$ cat config.mk
export PLATFORM = ihp-sg13g2
export DESIGN_NAME = inst_mem_loader_flat
export DESIGN_NICKNAME = d
export VERILOG_FILES = /design/src/rtl/inst_mem_loader_pkg.sv /design/src/rtl/inst_mem_loader_if.sv /design/src/rtl/inst_mem_loader_byte_word_packer.sv /design/src/rtl/inst_mem_loader.sv /design/src/flat_wrapper.sv
export SDC_FILE = /design/constraint.sdc
export NUM_CORES = 1
export LEC_CHECK = 0
export ABC_CLOCK_PERIOD_IN_PS = 3300
export BUFFER_PORTS_ARGS = -buffer_cell sg13g2_buf_2
export CORE_MARGIN = 35
export CORE_UTILIZATION = 40
export CTS_BUF_LIST = sg13g2_buf_4 sg13g2_buf_8 sg13g2_buf_16
export DETAILED_ROUTE_END_ITERATION = 8
export GPL_TIMING_DRIVEN = 0
export PLACE_DENSITY = 0.61
export SETUP_SLACK_MARGIN = 0.1
export SLEW_MARGIN = 20
export SYNTH_ARGS = -nofsm -noshare
export SYNTH_HDL_FRONTEND = slang
export SYNTH_SLANG_ARGS = --single-unit
export TNS_END_PERCENT = 10
$ cat constraint.sdc
create_clock -name clk -period 3.3 [get_ports clk]
set_input_delay 0.33 -clock clk [delete_from_list [all_inputs] [get_ports clk]]
set_output_delay 0.33 -clock clk [all_outputs]
set_load 0.005 [all_outputs]
$ cat src/rtl/inst_mem_loader_pkg.sv
// inst_loader_pkg: shared loader FSM states and stream-format constants
package inst_loader_pkg;
    typedef enum logic [2:0] {IDLE, HDR_LO, HDR_HI, DATA, WRITE, CHK, DONE, ERR} loader_state_t;
    localparam int HDR_BYTES      = 2;
    localparam int BYTES_PER_WORD = 4;
endpackage

$ cat src/rtl/inst_mem_loader_if.sv
// inst_mem_loader_if: byte stream in and instruction-memory word write port out
interface inst_mem_loader_if;
    logic        s_valid;
    logic [7:0]  s_data;
    logic        s_ready;
    logic        mem_we;
    logic [31:0] mem_addr;
    logic [31:0] mem_wdata;
    modport slave (input s_valid, s_data, output s_ready, mem_we, mem_addr, mem_wdata);
    modport master (output s_valid, s_data, input s_ready, mem_we, mem_addr, mem_wdata);
endinterface

$ cat src/rtl/inst_mem_loader_byte_word_packer.sv
// byte_word_packer: assembles four stream bytes little-endian into one word
module byte_word_packer (
    input  logic        clk,
    input  logic        rst_n,
    input  logic        clear,
    input  logic        en,
    input  logic [7:0]  din,
    output logic [31:0] word,
    output logic        word_full
);
    logic [1:0]  lane;
    logic [23:0] acc;
    // The fourth byte is never stored; it completes the word combinationally.
    assign word_full = en && lane == 2'd3;
    assign word = {din, acc};
    always_ff @(posedge clk or negedge rst_n) begin
        if (!rst_n) begin
            lane <= '0;
            acc  <= '0;
        end else if (clear) begin
            lane <= '0;
            acc  <= '0;
        end else if (en) begin
            lane <= lane + 2'd1;
            acc  <= lane == 2'd0 ? {acc[23:8], din} :
                    lane == 2'd1 ? {acc[23:16], din, acc[7:0]} :
                    lane == 2'd2 ? {din, acc[15:0]} : acc;
        end
    end
endmodule

$ cat src/rtl/inst_mem_loader.sv
// inst_mem_loader: loads a checksummed byte-stream image into instruction memory, holding the core until verified
module inst_mem_loader
    import inst_loader_pkg::*;
#(
    parameter int MEM_BYTES = 88,
    parameter int BASE_ADDR = 0,
    parameter int CNT_W     = 16
) (
    input  logic                clk,
    input  logic                rst_n,
    input  logic                start,
    inst_mem_loader_if.slave    bus,
    output logic                busy,
    output logic                done,
    output logic                err,
    output logic                cpu_hold
);
    localparam int MAX_WORDS = MEM_BYTES / BYTES_PER_WORD;
    loader_state_t    state, nxt;
    logic [CNT_W-1:0] cnt, word_idx, hdr;
    logic [7:0]       xsum;
    logic [31:0]      word;
    logic             acc, arm, word_full;
    assign bus.s_ready = state == HDR_LO || state == HDR_HI || state == DATA || state == CHK;
    assign acc       = bus.s_valid && bus.s_ready;
    assign arm       = start && (state == IDLE || state == DONE || state == ERR);
    assign hdr       = CNT_W'({bus.s_data, cnt[7:0]});
    assign bus.mem_we = state == WRITE;
    assign busy      = bus.s_ready || state == WRITE;
    assign done      = state == DONE;
    assign err       = state == ERR;
    assign cpu_hold  = state != DONE;
    byte_word_packer u_packer (
        .clk(clk), .rst_n(rst_n), .clear(arm), .en(acc && state == DATA),
        .din(bus.s_data), .word(word), .word_full(word_full)
    );
    always_ff @(posedge clk or negedge rst_n) begin
        if (!rst_n) state <= IDLE;
        else        state <= nxt;
    end
    always_comb begin
        nxt = state;
        case (state)
            IDLE, DONE, ERR: nxt = arm ? HDR_LO : state;
            HDR_LO: nxt = acc ? HDR_HI : state;
            HDR_HI: nxt = !acc ? state : hdr == '0 ? CHK : hdr > CNT_W'(MAX_WORDS) ? ERR : DATA;
            DATA:   nxt = word_full ? WRITE : state;
            WRITE:  nxt = word_idx + CNT_W'(1) == cnt ? CHK : DATA;
            CHK:    nxt = !acc ? state : bus.s_data == xsum ? DONE : ERR;
        endcase
    end
    always_ff @(posedge clk or negedge rst_n) begin
        if (!rst_n) begin
            cnt           <= '0;
            word_idx      <= '0;
            xsum          <= '0;
            bus.mem_addr  <= '0;
            bus.mem_wdata <= '0;
        end else begin
            if (arm) begin
                word_idx <= '0;
                xsum     <= '0;
            end
            if (acc && state == HDR_LO) cnt[7:0] <= bus.s_data;
            if (acc && state == HDR_HI) cnt <= hdr;
            if (acc && state == DATA) xsum <= xsum ^ bus.s_data;
            // Address and data are captured with the completing byte so they hold after the strobe.
            if (word_full) begin
                bus.mem_addr  <= 32'(BASE_ADDR) + 32'({word_idx, 2'b00});
                bus.mem_wdata <= word;
            end
            if (state == WRITE) word_idx <= word_idx + CNT_W'(1);
        end
    end
endmodule

$ cat src/flat_wrapper.sv
// flat-port wrapper written by rule: the top's interface ports become plain ports
module inst_mem_loader_flat import inst_loader_pkg::*;
#(
    parameter int MEM_BYTES = 88,
    parameter int BASE_ADDR = 0,
    parameter int CNT_W     = 16
)
  (clk, rst_n, start, busy, done, err, cpu_hold, bus_s_valid, bus_s_data, bus_s_ready, bus_mem_we, bus_mem_addr, bus_mem_wdata);
  inst_mem_loader_if bus_i ();
  input  logic clk;
  input  logic rst_n;
  input  logic start;
  output logic busy;
  output logic done;
  output logic err;
  output logic cpu_hold;
  input wire logic [$bits(bus_i.s_valid)-1:0] bus_s_valid;
  input wire logic [$bits(bus_i.s_data)-1:0] bus_s_data;
  output wire logic [$bits(bus_i.s_ready)-1:0] bus_s_ready;
  output wire logic [$bits(bus_i.mem_we)-1:0] bus_mem_we;
  output wire logic [$bits(bus_i.mem_addr)-1:0] bus_mem_addr;
  output wire logic [$bits(bus_i.mem_wdata)-1:0] bus_mem_wdata;
  assign bus_i.s_valid = bus_s_valid;
  assign bus_i.s_data = bus_s_data;
  assign bus_s_ready = bus_i.s_ready;
  assign bus_mem_we = bus_i.mem_we;
  assign bus_mem_addr = bus_i.mem_addr;
  assign bus_mem_wdata = bus_i.mem_wdata;
  inst_mem_loader #(.MEM_BYTES(MEM_BYTES), .BASE_ADDR(BASE_ADDR), .CNT_W(CNT_W)) u_core (.clk(clk), .rst_n(rst_n), .start(start), .bus(bus_i), .busy(busy), .done(done), .err(err), .cpu_hold(cpu_hold));
endmodule
==> results of run 1 <==
-- stage by stage --
step	setup WS [ps]	area (um2)	hold slack, ps	std cells	total power [mW]
floorplan	2040	10900	276	600	3.26
global placement	1290	11400	286	657	3.56
detailed placement	1360	11800	291	711	3.64
CTS	1350	13400	150	771	5.66
global route	1240	13400	157	771	5.86
finish	1370	13400	180	771	5.63
-- per-layer routing --
layer / up-vias / part of all wire [%] / track usage, % / routed length, um
Metal5: - / 0.068 / 0 / 16
Metal2: 2218 / 53 / 14.0 / 12500
Metal3: 104 / 45 / 9.21 / 10500
Metal1: 2429 / - / - / -
Metal4: 6 / 2.3 / 0 / 551
-- worst register-to-register path, stage by stage, from the launching register on --
cell	delay, ps
dfrbpq_1	190
buf_8	90
nor2b_1	140
and3_1	140
buf_2	110
nand2_2	90
nor2_2	120
buf_8	110
buf_1	220
buf_8	150
buf_1	220
mux2_1	220
-- layout make-up --
cell class                 instances  area share, %
clock buffer                      49           11.2
multi-input combinational        386           31.4
clock inverter                    11          0.447
buffer                            68           5.83
timing repair buffer             111           6.79
inverter                          13          0.542
tie                               16          0.868
sequential                       117           42.8
-- cells in the final DEF (no fill, tap or decap), drive strengths merged --
| cell | n |
|---|---|
| inv | 24 |
| nand4 | 7 |
| o21ai | 55 |
| a22oi | 2 |
| nand3 | 17 |
| and3 | 5 |
| xnor2 | 15 |
| nor4 | 8 |
| nor2 | 28 |
| and2 | 2 |
| nor3 | 15 |
| or3 | 2 |
| xor2 | 4 |
| a21oi | 40 |
| tielo | 16 |
| buf | 228 |
| nand2 | 69 |
| nand3b | 4 |
| a21o | 5 |
| mux2 | 66 |
| or4 | 3 |
| or2 | 6 |
| a221oi | 1 |
| nor2b | 7 |
| nand2b | 22 |
| and4 | 3 |
| dfrbpq | 117 |
-- cells in the mapped netlist, drive strengths merged --
cell type	instances	share of area, %
dfrbpq	117	53
nand2	69	4.7
buf	68	7.2
mux2	66	11
o21ai	55	4.6
a21oi	40	3.4
nor2	28	2.0
nand2b	22	1.8
nand3	17	1.4
nor3	15	1.5
xnor2	15	2.0
inv	13	0.67
nor4	8	0.91
nand4	7	0.71
nor2b	7	0.59
or2	6	0.52
a21o	5	0.59
and3	5	0.59
nand3b	4	0.47
xor2	4	0.54
and4	3	0.40
or4	3	0.40
a22oi	2	0.20
and2	2	0.17
or3	2	0.24
a221oi	1	0.13
tielo	1	0.067
-- report_power, final --
part / total (mW) / internal, mW / switching [mW]
registers: 2.61 / 2.45 / 0.156
clock network: 2.00 / 1.44 / 0.561
logic: 1.02 / 0.488 / 0.530
-- final timing paths --
path,endpoint,depth (start not counted),startpoint,slack (ps)
worst max-delay path,bus_mem_we,9,u_core.state[1]$_DFFE_PN0P_,1370
worst min-delay path,u_core.u_packer.acc[0]$_DFFE_PN0P_,3,bus_s_data[0],180
worst max register to register,u_core.bus.mem_addr[2]$_DFFE_PN0P_,11,u_core.state[1]$_DFFE_PN0P_,1390
worst min register to register,u_core.u_packer.acc[0]$_DFFE_PN0P_,2,u_core.u_packer.acc[0]$_DFFE_PN0P_,300
max in group asynchronous,u_core.bus.mem_addr[12]$_DFFE_PN0P_,4,rst_n,2360
min in group asynchronous,u_core.word_idx[8]$_DFFE_PN0P_,2,rst_n,370
-- cells by family (layout without fill, tap and decap cells) --
kind of cell / count (synthesis) / after routing / synth area share, %
compound gates: 103 / 103 / 8.90
xor+xnor: 19 / 19 / 2.55
flops: 117 / 117 / 53.1
simple gates: 198 / 198 / 16.4
buf+inv: 81 / 252 / 7.90
other cells: 1 / 16 / 0.0672
mux: 66 / 66 / 11.1
-- flip-flops by register name, summed over array words and instances, names as in the netlist --
name / count
u_core.u_packer.lane: 2
u_core.bus.mem_addr: 16
u_core.word_idx: 16
u_core.u_packer.acc: 24
u_core.bus.mem_wdata: 32
u_core.cnt: 16
u_core.xsum: 8
u_core.state: 3
==> metrics.md, run 1 <==
| Metric | Value |
|---|---|
| Status | `complete, but fails checks` |
| Failing checks | `max-fanout violations` |
| Root Driver | `buf_8` |
| Pre-antenna DRT Iters | `5` |
| Die area | `54900 um2` |
| DIE WIDTH | `234 um` |
| Yosys reg bits | `117` |
| Clock sinks | `117` |
| Sequential Area | `5730 um2` |
| Clk Latency, worst-skew pair | `360 ps` |
| Multi-input logic area | `4210 um2` |
| Post-Syn Area | `10800 um2` |
| Post-route ant nets | `0` |
| Total GRT Usage | `5.69%` |
| Deepest clock path buffer count | `3` |
| CP dominant cell by count | `buf_2` |
| Crit share post-route | `58.4%` |
| Max-fanout violation count | `1` |
| Worst hold-check path type | `in -> reg` |
| Syn Inst Count | `585` |
| Max-cap viol count | `0` |
| CP bufs+invs | `7` |
| CP Class | `reg -> out` |
| Worst setup SP type | `flip-flop` |
| ANT cells | `0` |
| PwrDens | `421 nW/um2` |
| Port bufs | `57` |
| Layout area overhead | `23.9%` |
| Die H | `234 um` |
| Rows | `42` |
| WP data arrival | `1600 ps` |
| CTS tree | `done` |
| Ys Warns | `1` |
| Unrepaired setup endpoints after global routing | `no` |
| Fin crit period | `1930 ps` |
| Slew Limit Headroom | `88.0%` |
| Share of layout cells above drive strength 1 | `18.8%` |
| Drt wl/cell | `30.6 um` |
| Max rail drop VDD | `5.29 mV` |
| Global route total overflow | `0` |
| Postcts setup bufs | `0` |
| H-tree levels | `5` |
| Via count | `4757` |
| Detailed router's first-iteration violation count | `203` |
| Fmax achieved | `0.519 GHz` |
| Hold-fix buffers, CTS | `0` |
| Starting Density | `41.4%` |
| Initial antenna violation count | `0` |
| Syn Area/Cell | `18.5 um2` |
| Lkg Pwr | `892 nW` |
| Slowest-stage cell, CP | `buf_1` |
| Reg clk slew, reported paths | `20 ps` |
| Fillers | `1445` |
| Crit path capture type | `output pin` |
| Register area share after synthesis | `53.1%` |
| PostCTS Resize Cnt | `0` |
| Worst-Margin Slew | `300 ps` |
| DRC viols | `0` |
| Final hold viol count | `0` |
| Final Wtd Congestion | `0.504` |
| Clk_skew | `8.53 ps` |
| # setup viols final | `0` |
| Vias per inst | `6.17` |
| Critical-path maximum fanout | `8` |
| CP peak stage delay | `200 ps` |
| CP required | `2970 ps` |
| # Taps | `0` |
| Count of pins over their slew limit | `0` |
| Post-Route Utilization | `51.3%` |
| Post-synthesis cell type count | `37` |
| Largest net degree at the start of global routing | `17` |
| Critical Path, Cell by Cell | `buf_8 -> inv_2 -> nand2_1 -> or2_1 -> buf_4 -> inv_1 -> buf_2 -> buf_1 -> buf_2` |
| Drt total wl | `23.6 mm` |
| Final nets | `774` |
| Core area | `26100 um2` |
| CP delay by family, top | `buffers and inverters` |
| Setup TNS | `0 ps` |
| Vias in the first global route | `4985` |
| CTS Buf Count | `49` |
| First-pass GRT wire length | `36.0 mm` |
| # IOs | `82` |
| Hpwl dp | `17.9 mm` |
Power figures use the tool's default switching activity.
==> run 2: changes to the inputs <==
--- a/config.mk
+++ b/config.mk
@@ -5,14 +5,14 @@
 export SDC_FILE = /design/constraint.sdc
 export NUM_CORES = 1
 export LEC_CHECK = 0
-export ABC_CLOCK_PERIOD_IN_PS = 3300
+export ABC_CLOCK_PERIOD_IN_PS = 1600
 export BUFFER_PORTS_ARGS = -buffer_cell sg13g2_buf_2
 export CORE_MARGIN = 35
 export CORE_UTILIZATION = 40
 export CTS_BUF_LIST = sg13g2_buf_4 sg13g2_buf_8 sg13g2_buf_16
 export DETAILED_ROUTE_END_ITERATION = 8
 export GPL_TIMING_DRIVEN = 0
-export PLACE_DENSITY = 0.61
+export PLACE_DENSITY = 0.63
 export SETUP_SLACK_MARGIN = 0.1
 export SLEW_MARGIN = 20
 export SYNTH_ARGS = -nofsm -noshare
==> constraint.sdc (replaced) <==
create_clock -name clk -period 1.6 [get_ports clk]
set_input_delay 0.16 -clock clk [delete_from_list [all_inputs] [get_ports clk]]
set_output_delay 0.16 -clock clk [all_outputs]
set_load 0.005 [all_outputs]
==> run 2 against run 1 <==
Effect of this change:
- the run still ends with max-fanout violations unresolved
- sequential share of layout area fell by 1.2 points
- clock power rose by 110%
- die area did not move
- sequential cell count did not move
- final area rose by 3.1%
- worst setup slack got worse by 1300 ps
- critical path depth rose by 1
- hold slack got worse by 160 ps
- critical endpoint is now u_core.bus.mem_wdata[10]$_DFFE_PN0P_
- highest routed layer is now Metal4
==> metrics.md, run 2 (synthesis gave the netlist of run 1 again) <==
| Metric | Value |
|---|---|
| WL Metal2 | `12.4 mm (-1.1%)` |
| CTS Buf Count | `49 (unchanged)` |
| Count of pins over their slew limit | `0 (unchanged)` |
| Worst hold-check path type | `in -> reg` |
| Hpwl dp | `17.8 mm (-0.40%)` |
| CP required | `1850 ps (-1120 ps)` |
| Max rail drop VDD | `7.97 mV (+51%)` |
| CP delay by family, top | `buffers and inverters` |
| Via count | `4874 (+2.5%)` |
| DRC viols | `0 (unchanged)` |
| DIE WIDTH | `234 um (unchanged)` |
| Hold path endpoint | `u_core.u_packer.acc[14]$_DFFE_PN0P_` |
| Biggest register | `u_core.bus.mem_wdata` |
| Clk Latency, worst-skew pair | `370 ps (about the same)` |
| Worst-Margin Slew | `289 ps (-10.7 ps)` |
| Layout area overhead | `27.7%` |
| Worst setup SP type | `flip-flop` |
| H-tree levels | `5 (unchanged)` |
| Lkg Pwr | `872 nW (-2.2%)` |
| Capturing point of the worst reg2reg path | `u_core.bus.mem_wdata[10]$_DFFE_PN0P_` |
| Crit share post-route | `96.2%` |
| # setup viols final | `0 (unchanged)` |
| ANT cells | `0 (unchanged)` |
| FF-to-FF Start | `u_core.state[1]$_DFFE_PN0P_` |
| Fin crit period | `1540 ps` |
| Drt wl/cell | `30.0 um (-2.0%)` |
| Fillers | `1427 (-1.2%)` |
| Total GRT Usage | `5.69% (unchanged)` |
| Metal3 wire length | `10.7 mm (+1.7%)` |
| CP bufs+invs | `5 (-2)` |
| Rows | `42 (unchanged)` |
| Post-Route Utilization | `52.9% (+1.6 points)` |
| Unrepaired setup endpoints after global routing | `yes` |
| Fmax achieved | `0.649 GHz` |
| Deepest clock path buffer count | `3 (unchanged)` |
| Max-cap viol count | `0 (unchanged)` |
| Share of layout cells above drive strength 1 | `22.0% (+3.2 points)` |
| CTS tree | `done` |
| Drt total wl | `23.7 mm (+0.37%)` |
| Final hold viol count | `0 (unchanged)` |
| Metal4 wire length | `612 um (+11%)` |
| # Taps | `0 (unchanged)` |
| PwrDens | `852 nW/um2 (+100%)` |
| Die H | `234 um (unchanged)` |
| Post-route ant nets | `0 (unchanged)` |
| Critical-path maximum fanout | `8 (unchanged)` |
| Setup TNS | `0 ps (unchanged)` |
| Worst Reg-to-Reg Cells | `10 (-1)` |
| # IOs | `82 (unchanged)` |
| Vias per inst | `6.17 (about the same)` |
| Uppermost routed layer | `Metal4` |
| Max-fanout violation count | `1 (unchanged)` |
| Die area | `54900 um2 (unchanged)` |
| Crit path capture type | `flip-flop` |
| Detailed router's first-iteration violation count | `239 (+18%)` |
| Final nets | `793 (+2.5%)` |
| Most frequent cells in the layout | `114 x dfrbpq_1, 87 x buf_1, 82 x buf_2, 67 x nand2_1, 66 x mux2_1` |
| Slew Limit Headroom | `88.5% (+0.43 points)` |
| Largest net degree at the start of global routing | `17 (unchanged)` |
| Largest registers | `u_core.bus.mem_wdata (32), u_core.u_packer.acc (24)` |
| Initial antenna violation count | `0 (unchanged)` |
| Clk_skew | `13.8 ps (+5.29 ps)` |
| WP data arrival | `1790 ps (+190 ps)` |
| Core area | `26100 um2 (unchanged)` |
| Failing checks | `max-fanout violations` |
| Status | `complete, but fails checks` |
| Most common cell after layout, fill and taps aside | `dfrbpq_1` |
| Root Driver | `buf_8` |
| Critical Path, Cell by Cell | `buf_8 -> nor2b_1 -> and3_1 -> buf_8 -> nand2_2 -> nor2_2 -> buf_2 -> buf_2 -> buf_1 -> mux2_1` |
| First-pass GRT wire length | `35.7 mm (-0.96%)` |
| Pre-antenna DRT Iters | `4 (-1)` |
| Global route total overflow | `0 (unchanged)` |
| Hold Path Cell Cnt | `3 (unchanged)` |
| CP Class | `reg -> reg` |
| Min-Delay Startpoint | `bus_s_data[6]` |
| Clock sinks | `117 (unchanged)` |
| Largest register FFs | `32 (unchanged)` |
| Port bufs | `57 (unchanged)` |
| Slack of the worst reg-to-reg path | `60 ps (-1330 ps)` |
| Starting Density | `41.4% (unchanged)` |
| Finished Layout Cells | `790 (+2.5%)` |
| Final Wtd Congestion | `0.514 (+2.0%)` |
| Reg clk slew, reported paths | `20 ps (about the same)` |
| Slowest-stage cell, CP | `mux2_1` |
| CP peak stage delay | `210 ps (about the same)` |
| Cell Count Post-Placement | `710 (-0.14%)` |
| Vias in the first global route | `5051 (+1.3%)` |
## run 2: cell types whose count changed in the layout (fill, tap and decap cells not counted), sizes merged
cell,before,now
buf,228,242
dlygate4sd3,0,5
## run 2: through the flow
| step | cell area [um2] | power [mW] | worst slack [ps] | hold slack, ps |
|---|---|---|---|---|
| detailed placement | 11800 | 7.49 | -281 | 291 |
| global placement | 11400 | 7.34 | -236 | 286 |
| global route | 13800 | 12.3 | 8.37 | 4.12 |
| CTS | 13500 | 11.7 | 40.3 | 0.782 |
| floorplan | 10900 | 6.73 | 386 | 257 |
| finish | 13800 | 11.7 | 60.3 | 19.0 |
## run 2: cell type report
cell class,instances,area [um2],area share [%]
Buffer,68,795,5.76
Timing Repair Buffer,130,1270,9.21
Inverter,13,78.0,0.566
Sequential cell,117,5740,41.6
Tie cell,16,116,0.842
Clock buffer,49,1500,10.9
Clock inverter,11,59.9,0.434
Multi-Input combinational cell,386,4230,30.7
## run 2: worst max-delay path by stage
stage | startpoint | end | slack (ps) | cells past startpoint
2_1_floorplan | u_core.word_idx[11]$_DFFE_PN0P_ | u_core.state[1]$_DFFE_PN0P_ | 390 | 7
3_3_place_gp | rst_n | u_core.bus.mem_wdata[13]$_DFFE_PN0P_ | -240 | 1
3_5_place_dp | u_core.state[1]$_DFFE_PN0P_ | u_core.bus.mem_addr[2]$_DFFE_PN0P_ | -280 | 11
4_1_cts | u_core.state[2]$_DFFE_PN0P_ | u_core.u_packer.acc[23]$_DFFE_PN0P_ | 40 | 9
5_1_grt | u_core.state[1]$_DFFE_PN0P_ | bus_mem_we | 8 | 9
6_report | u_core.state[1]$_DFFE_PN0P_ | u_core.bus.mem_wdata[10]$_DFFE_PN0P_ | 60 | 10
## run 2: power by group
group	switching, mW	internal (mW)	total, mW
clock	1.17	2.98	4.15
combinational	1.13	1.10	2.23
sequential	0.315	5.05	5.37
## run 2: worst register-to-register path: stages, from the launching register on
cell      delay (ps)
dfrbpq_1         180
buf_8             90
nor2b_1          120
and3_1           170
buf_8             90
nand2_2           70
nor2_2           100
buf_2            110
buf_2            100
buf_1            200
mux2_1           210
## run 2: repair_timing
action	4_1_cts	5_1_grt
pin swaps	5	9
setup buffers	5	10
hold buffers	4	1
setup endpoints to repair	64	78
gates resized for setup	12	29
endpoints found under the hold margin	5	1
cloned	0	0
## run 2: routing by layer
metal | global-route usage (%) | up-vias
Metal1 | - | 2477
Metal2 | 13.8 | 2288
Metal3 | 9.38 | 109
Metal4 | 0 | 0
Metal5 | 0 | -
==> run 3: changes to the inputs <==
--- a/config.mk
+++ b/config.mk
@@ -5,14 +5,14 @@
 export SDC_FILE = /design/constraint.sdc
 export NUM_CORES = 1
 export LEC_CHECK = 0
-export ABC_CLOCK_PERIOD_IN_PS = 1600
+export ABC_CLOCK_PERIOD_IN_PS = 1900
 export BUFFER_PORTS_ARGS = -buffer_cell sg13g2_buf_2
 export CORE_MARGIN = 35
-export CORE_UTILIZATION = 40
+export CORE_UTILIZATION = 50
 export CTS_BUF_LIST = sg13g2_buf_4 sg13g2_buf_8 sg13g2_buf_16
 export DETAILED_ROUTE_END_ITERATION = 8
 export GPL_TIMING_DRIVEN = 0
-export PLACE_DENSITY = 0.63
+export PLACE_DENSITY = 0.73
 export SETUP_SLACK_MARGIN = 0.1
 export SLEW_MARGIN = 20
 export SYNTH_ARGS = -nofsm -noshare
==> constraint.sdc (replaced) <==
create_clock -name clk -period 1.9 [get_ports clk]
set_input_delay 0.19 -clock clk [delete_from_list [all_inputs] [get_ports clk]]
set_output_delay 0.19 -clock clk [all_outputs]
set_load 0.05 [all_outputs]
==> run 3 against run 2 <==
Effect of this change:
- the flow still finishes with violations (max-fanout violations)
- die area decreased by 14%
- global-route usage rose by 0.70 points
- critical endpoint is now bus_mem_we
- total power down 13%
- via count decreased by 2.3%
- clock power is 16% lower
==> metrics.md, run 3 (synthesis gave the netlist of run 1 again) <==
| Metric | Value |
|---|---|
| Clk Latency, worst-skew pair | `370 ps (about the same)` |
| Largest net degree at the start of global routing | `17 (unchanged)` |
| DIE WIDTH | `217 um (-7.4%)` |
| Fin crit period | `1730 ps` |
| Initial antenna violation count | `0 (unchanged)` |
| Worst setup SP type | `flip-flop` |
| Rows | `38 (-9.5%)` |
| PwrDens | `758 nW/um2 (-11%)` |
| Lkg Pwr | `593 nW (-32%)` |
| Hpwl dp | `17.3 mm (-2.9%)` |
| Crit share post-route | `91.3%` |
| Max-fanout violation count | `1 (unchanged)` |
| Final nets | `774 (-2.4%)` |
| Total power | `10.2 mW (-13%)` |
| Post-Place Setup Slack | `4.49 ps (+286 ps)` |
| Worst-Margin Slew | `271 ps (-18.2 ps)` |
| Finished Layout Cells | `771 (-2.4%)` |
| Biggest register | `u_core.bus.mem_wdata` |
| Layout area overhead | `24.1%` |
| Largest register FFs | `32 (unchanged)` |
| Vias per inst | `6.17 (about the same)` |
| Critical Path, Cell by Cell | `buf_8 -> inv_2 -> nand2_1 -> or2_1 -> buf_4 -> inv_1 -> buf_2 -> buf_2 -> buf_4` |
| CP peak stage delay | `180 ps (-30 ps)` |
| Status | `complete, but fails checks` |
| Post-route ant nets | `0 (unchanged)` |
| Vias in the first global route | `4992 (-1.2%)` |
| Starting Density | `51.2% (+9.7 points)` |
| Final Wtd Congestion | `0.519 (+0.97%)` |
| Die H | `217 um (-7.4%)` |
| # Taps | `0 (unchanged)` |
| Max rail drop VDD | `47.9 mV (+500%)` |
| CP required | `1710 ps (-140 ps)` |
| CP Class | `reg -> out` |
| CTS tree | `done` |
| Failing checks | `max-fanout violations` |
| Max-cap viol count | `0 (unchanged)` |
| Hold slack | `31.5 ps (+12.5 ps)` |
| P_int | `7.62 mW (-17%)` |
| # IOs | `82 (unchanged)` |
| Share of layout cells above drive strength 1 | `19.3% (-2.7 points)` |
| Pre-antenna DRT Iters | `5 (+1)` |
| Final worst slack | `165 ps (+105 ps)` |
| Final hold viol count | `0 (unchanged)` |
| CP bufs+invs | `7 (+2)` |
| Fillers | `990 (-31%)` |
| Clk_skew | `12.2 ps (-1.59 ps)` |
| Die area | `47100 um2 (-14%)` |
| Total net switching power | `2.54 mW (-2.9%)` |
| Hold-fix buffers, CTS | `0 (-4)` |
| Slowest-stage cell, CP | `dfrbpq_1` |
| WP data arrival | `1540 ps (-250 ps)` |
| Switching Share | `25.0% (+2.7 points)` |
| Worst Reg-to-Reg Cells | `11 (+1)` |
| Critical-path maximum fanout | `8 (unchanged)` |
| Fmax achieved | `0.576 GHz` |
| First-pass GRT wire length | `35.0 mm (-1.8%)` |
| Drt total wl | `22.9 mm (-3.6%)` |
| Setup TNS | `0 ps (unchanged)` |
| Combinational power share | `21.1% (+2.1 points)` |
| Cell Count Post-Placement | `710 (unchanged)` |
| ANT cells | `0 (unchanged)` |
| Crit path capture type | `output pin` |
| Drt wl/cell | `29.6 um (-1.3%)` |
| DRC viols | `0 (unchanged)` |
| Worst hold-check path type | `in -> reg` |
| Port bufs | `57 (unchanged)` |
| Sequential Power Share | `44.6% (-1.1 points)` |
| Number of cells on the critical path | `9 (-1)` |
| Slew Limit Headroom | `89.2% (+0.73 points)` |
| Count of pins over their slew limit | `0 (unchanged)` |
| H-tree levels | `5 (unchanged)` |
| Core area | `21100 um2 (-19%)` |
| Global route total overflow | `0 (unchanged)` |
| Unrepaired setup endpoints after global routing | `yes` |
| Deepest clock path buffer count | `3 (unchanged)` |
| Total GRT Usage | `6.39% (+0.70 points)` |
| Largest registers | `u_core.bus.mem_wdata (32), u_core.u_packer.acc (24)` |
| Most common cell after layout, fill and taps aside | `dfrbpq_1` |
| # setup viols final | `0 (unchanged)` |
| Root Driver | `buf_8` |
| Clk pwr share | `34.3% (-1.0 points)` |
| Most frequent cells in the layout | `117 x dfrbpq_1, 90 x buf_1, 71 x buf_2, 68 x nand2_1, 66 x mux2_1` |
| CP delay by family, top | `buffers and inverters` |
| CTS Buf Count | `49 (unchanged)` |
| Hold Path Cell Cnt | `3 (unchanged)` |
| Detailed router's first-iteration violation count | `253 (+5.9%)` |
| Clock sinks | `117 (unchanged)` |
| Reg clk slew, reported paths | `20 ps (about the same)` |
| Via count | `4760 (-2.3%)` |
[run 3: path summary, 6_finish.rpt]
path,from,end,slack [ps]
max,u_core.state[1]$_DFFE_PN0P_,bus_mem_we,170
min,bus_s_data[5],u_core.cnt[13]$_DFFE_PN0P_,30
max reg2reg,u_core.state[1]$_DFFE_PN0P_,u_core.bus.mem_addr[5]$_DFFE_PN0P_,210
min reg2reg,u_core.u_packer.acc[13]$_DFFE_PN0P_,u_core.u_packer.acc[13]$_DFFE_PN0P_,300
max in group asynchronous,rst_n,u_core.u_packer.acc[20]$_DFFE_PN0P_,1180
min in group asynchronous,rst_n,u_core.word_idx[8]$_DFFE_PN0P_,140
[run 3: power groups by stage]
stage	clock [mW]	combinational, mW	sequential, mW
6_report	3.49	2.15	4.53
5_1_grt	3.63	2.35	4.58
4_1_cts	3.50	2.16	4.52
3_5_place_dp	0	2.13	4.54
3_3_place_gp	0	2.00	4.53
2_1_floorplan	0	1.31	4.72
[run 3: metal layers]
layer / wire, um / share of wire [%] / vias to the layer above / track usage (%)
Metal5: 5 / 0.022 / - / 0
Metal4: 784 / 3.4 / 2 / 0
Metal3: 10200 / 45 / 110 / 10.3
Metal2: 11900 / 52 / 2227 / 15.8
Metal1: - / - / 2421 / -
[run 3: worst register-to-register path, stage delays in order, from the launching register on]
cell	delay, ps
dfrbpq_1	180
buf_8	80
nor2b_1	120
and3_1	140
buf_2	110
nand2_2	90
nor2_2	130
buf_8	110
buf_2	160
buf_8	110
buf_2	140
mux2_1	190
[run 3: area by class of cell]
type	instances	area, um2	share of cell area, %
clock buffer	49	1500	11.2
timing repair buffer	111	927	6.92
sequential	117	5730	42.8
inverter	13	72.6	0.542
tie	16	116	0.867
buffer	68	780	5.82
clock inverter	11	59.9	0.447
multi-input combinational	386	4210	31.4
[run 3: what timing repair did]
| action | in CTS | in global routing |
|---|---|---|
| pin swaps | 0 | 1 |
| setup buffers | 0 | 1 |
| resized for setup | 3 | 1 |
| setup endpoints to repair | 9 | 10 |
[run 3: stage by stage]
step / utilization [%] / area (um2)
floorplan: - / 10900
global placement: 54.2 / 11400
detailed placement: 56.0 / 11800
CTS: 63.4 / 13400
global route: 63.5 / 13400
finish: 63.5 / 13400
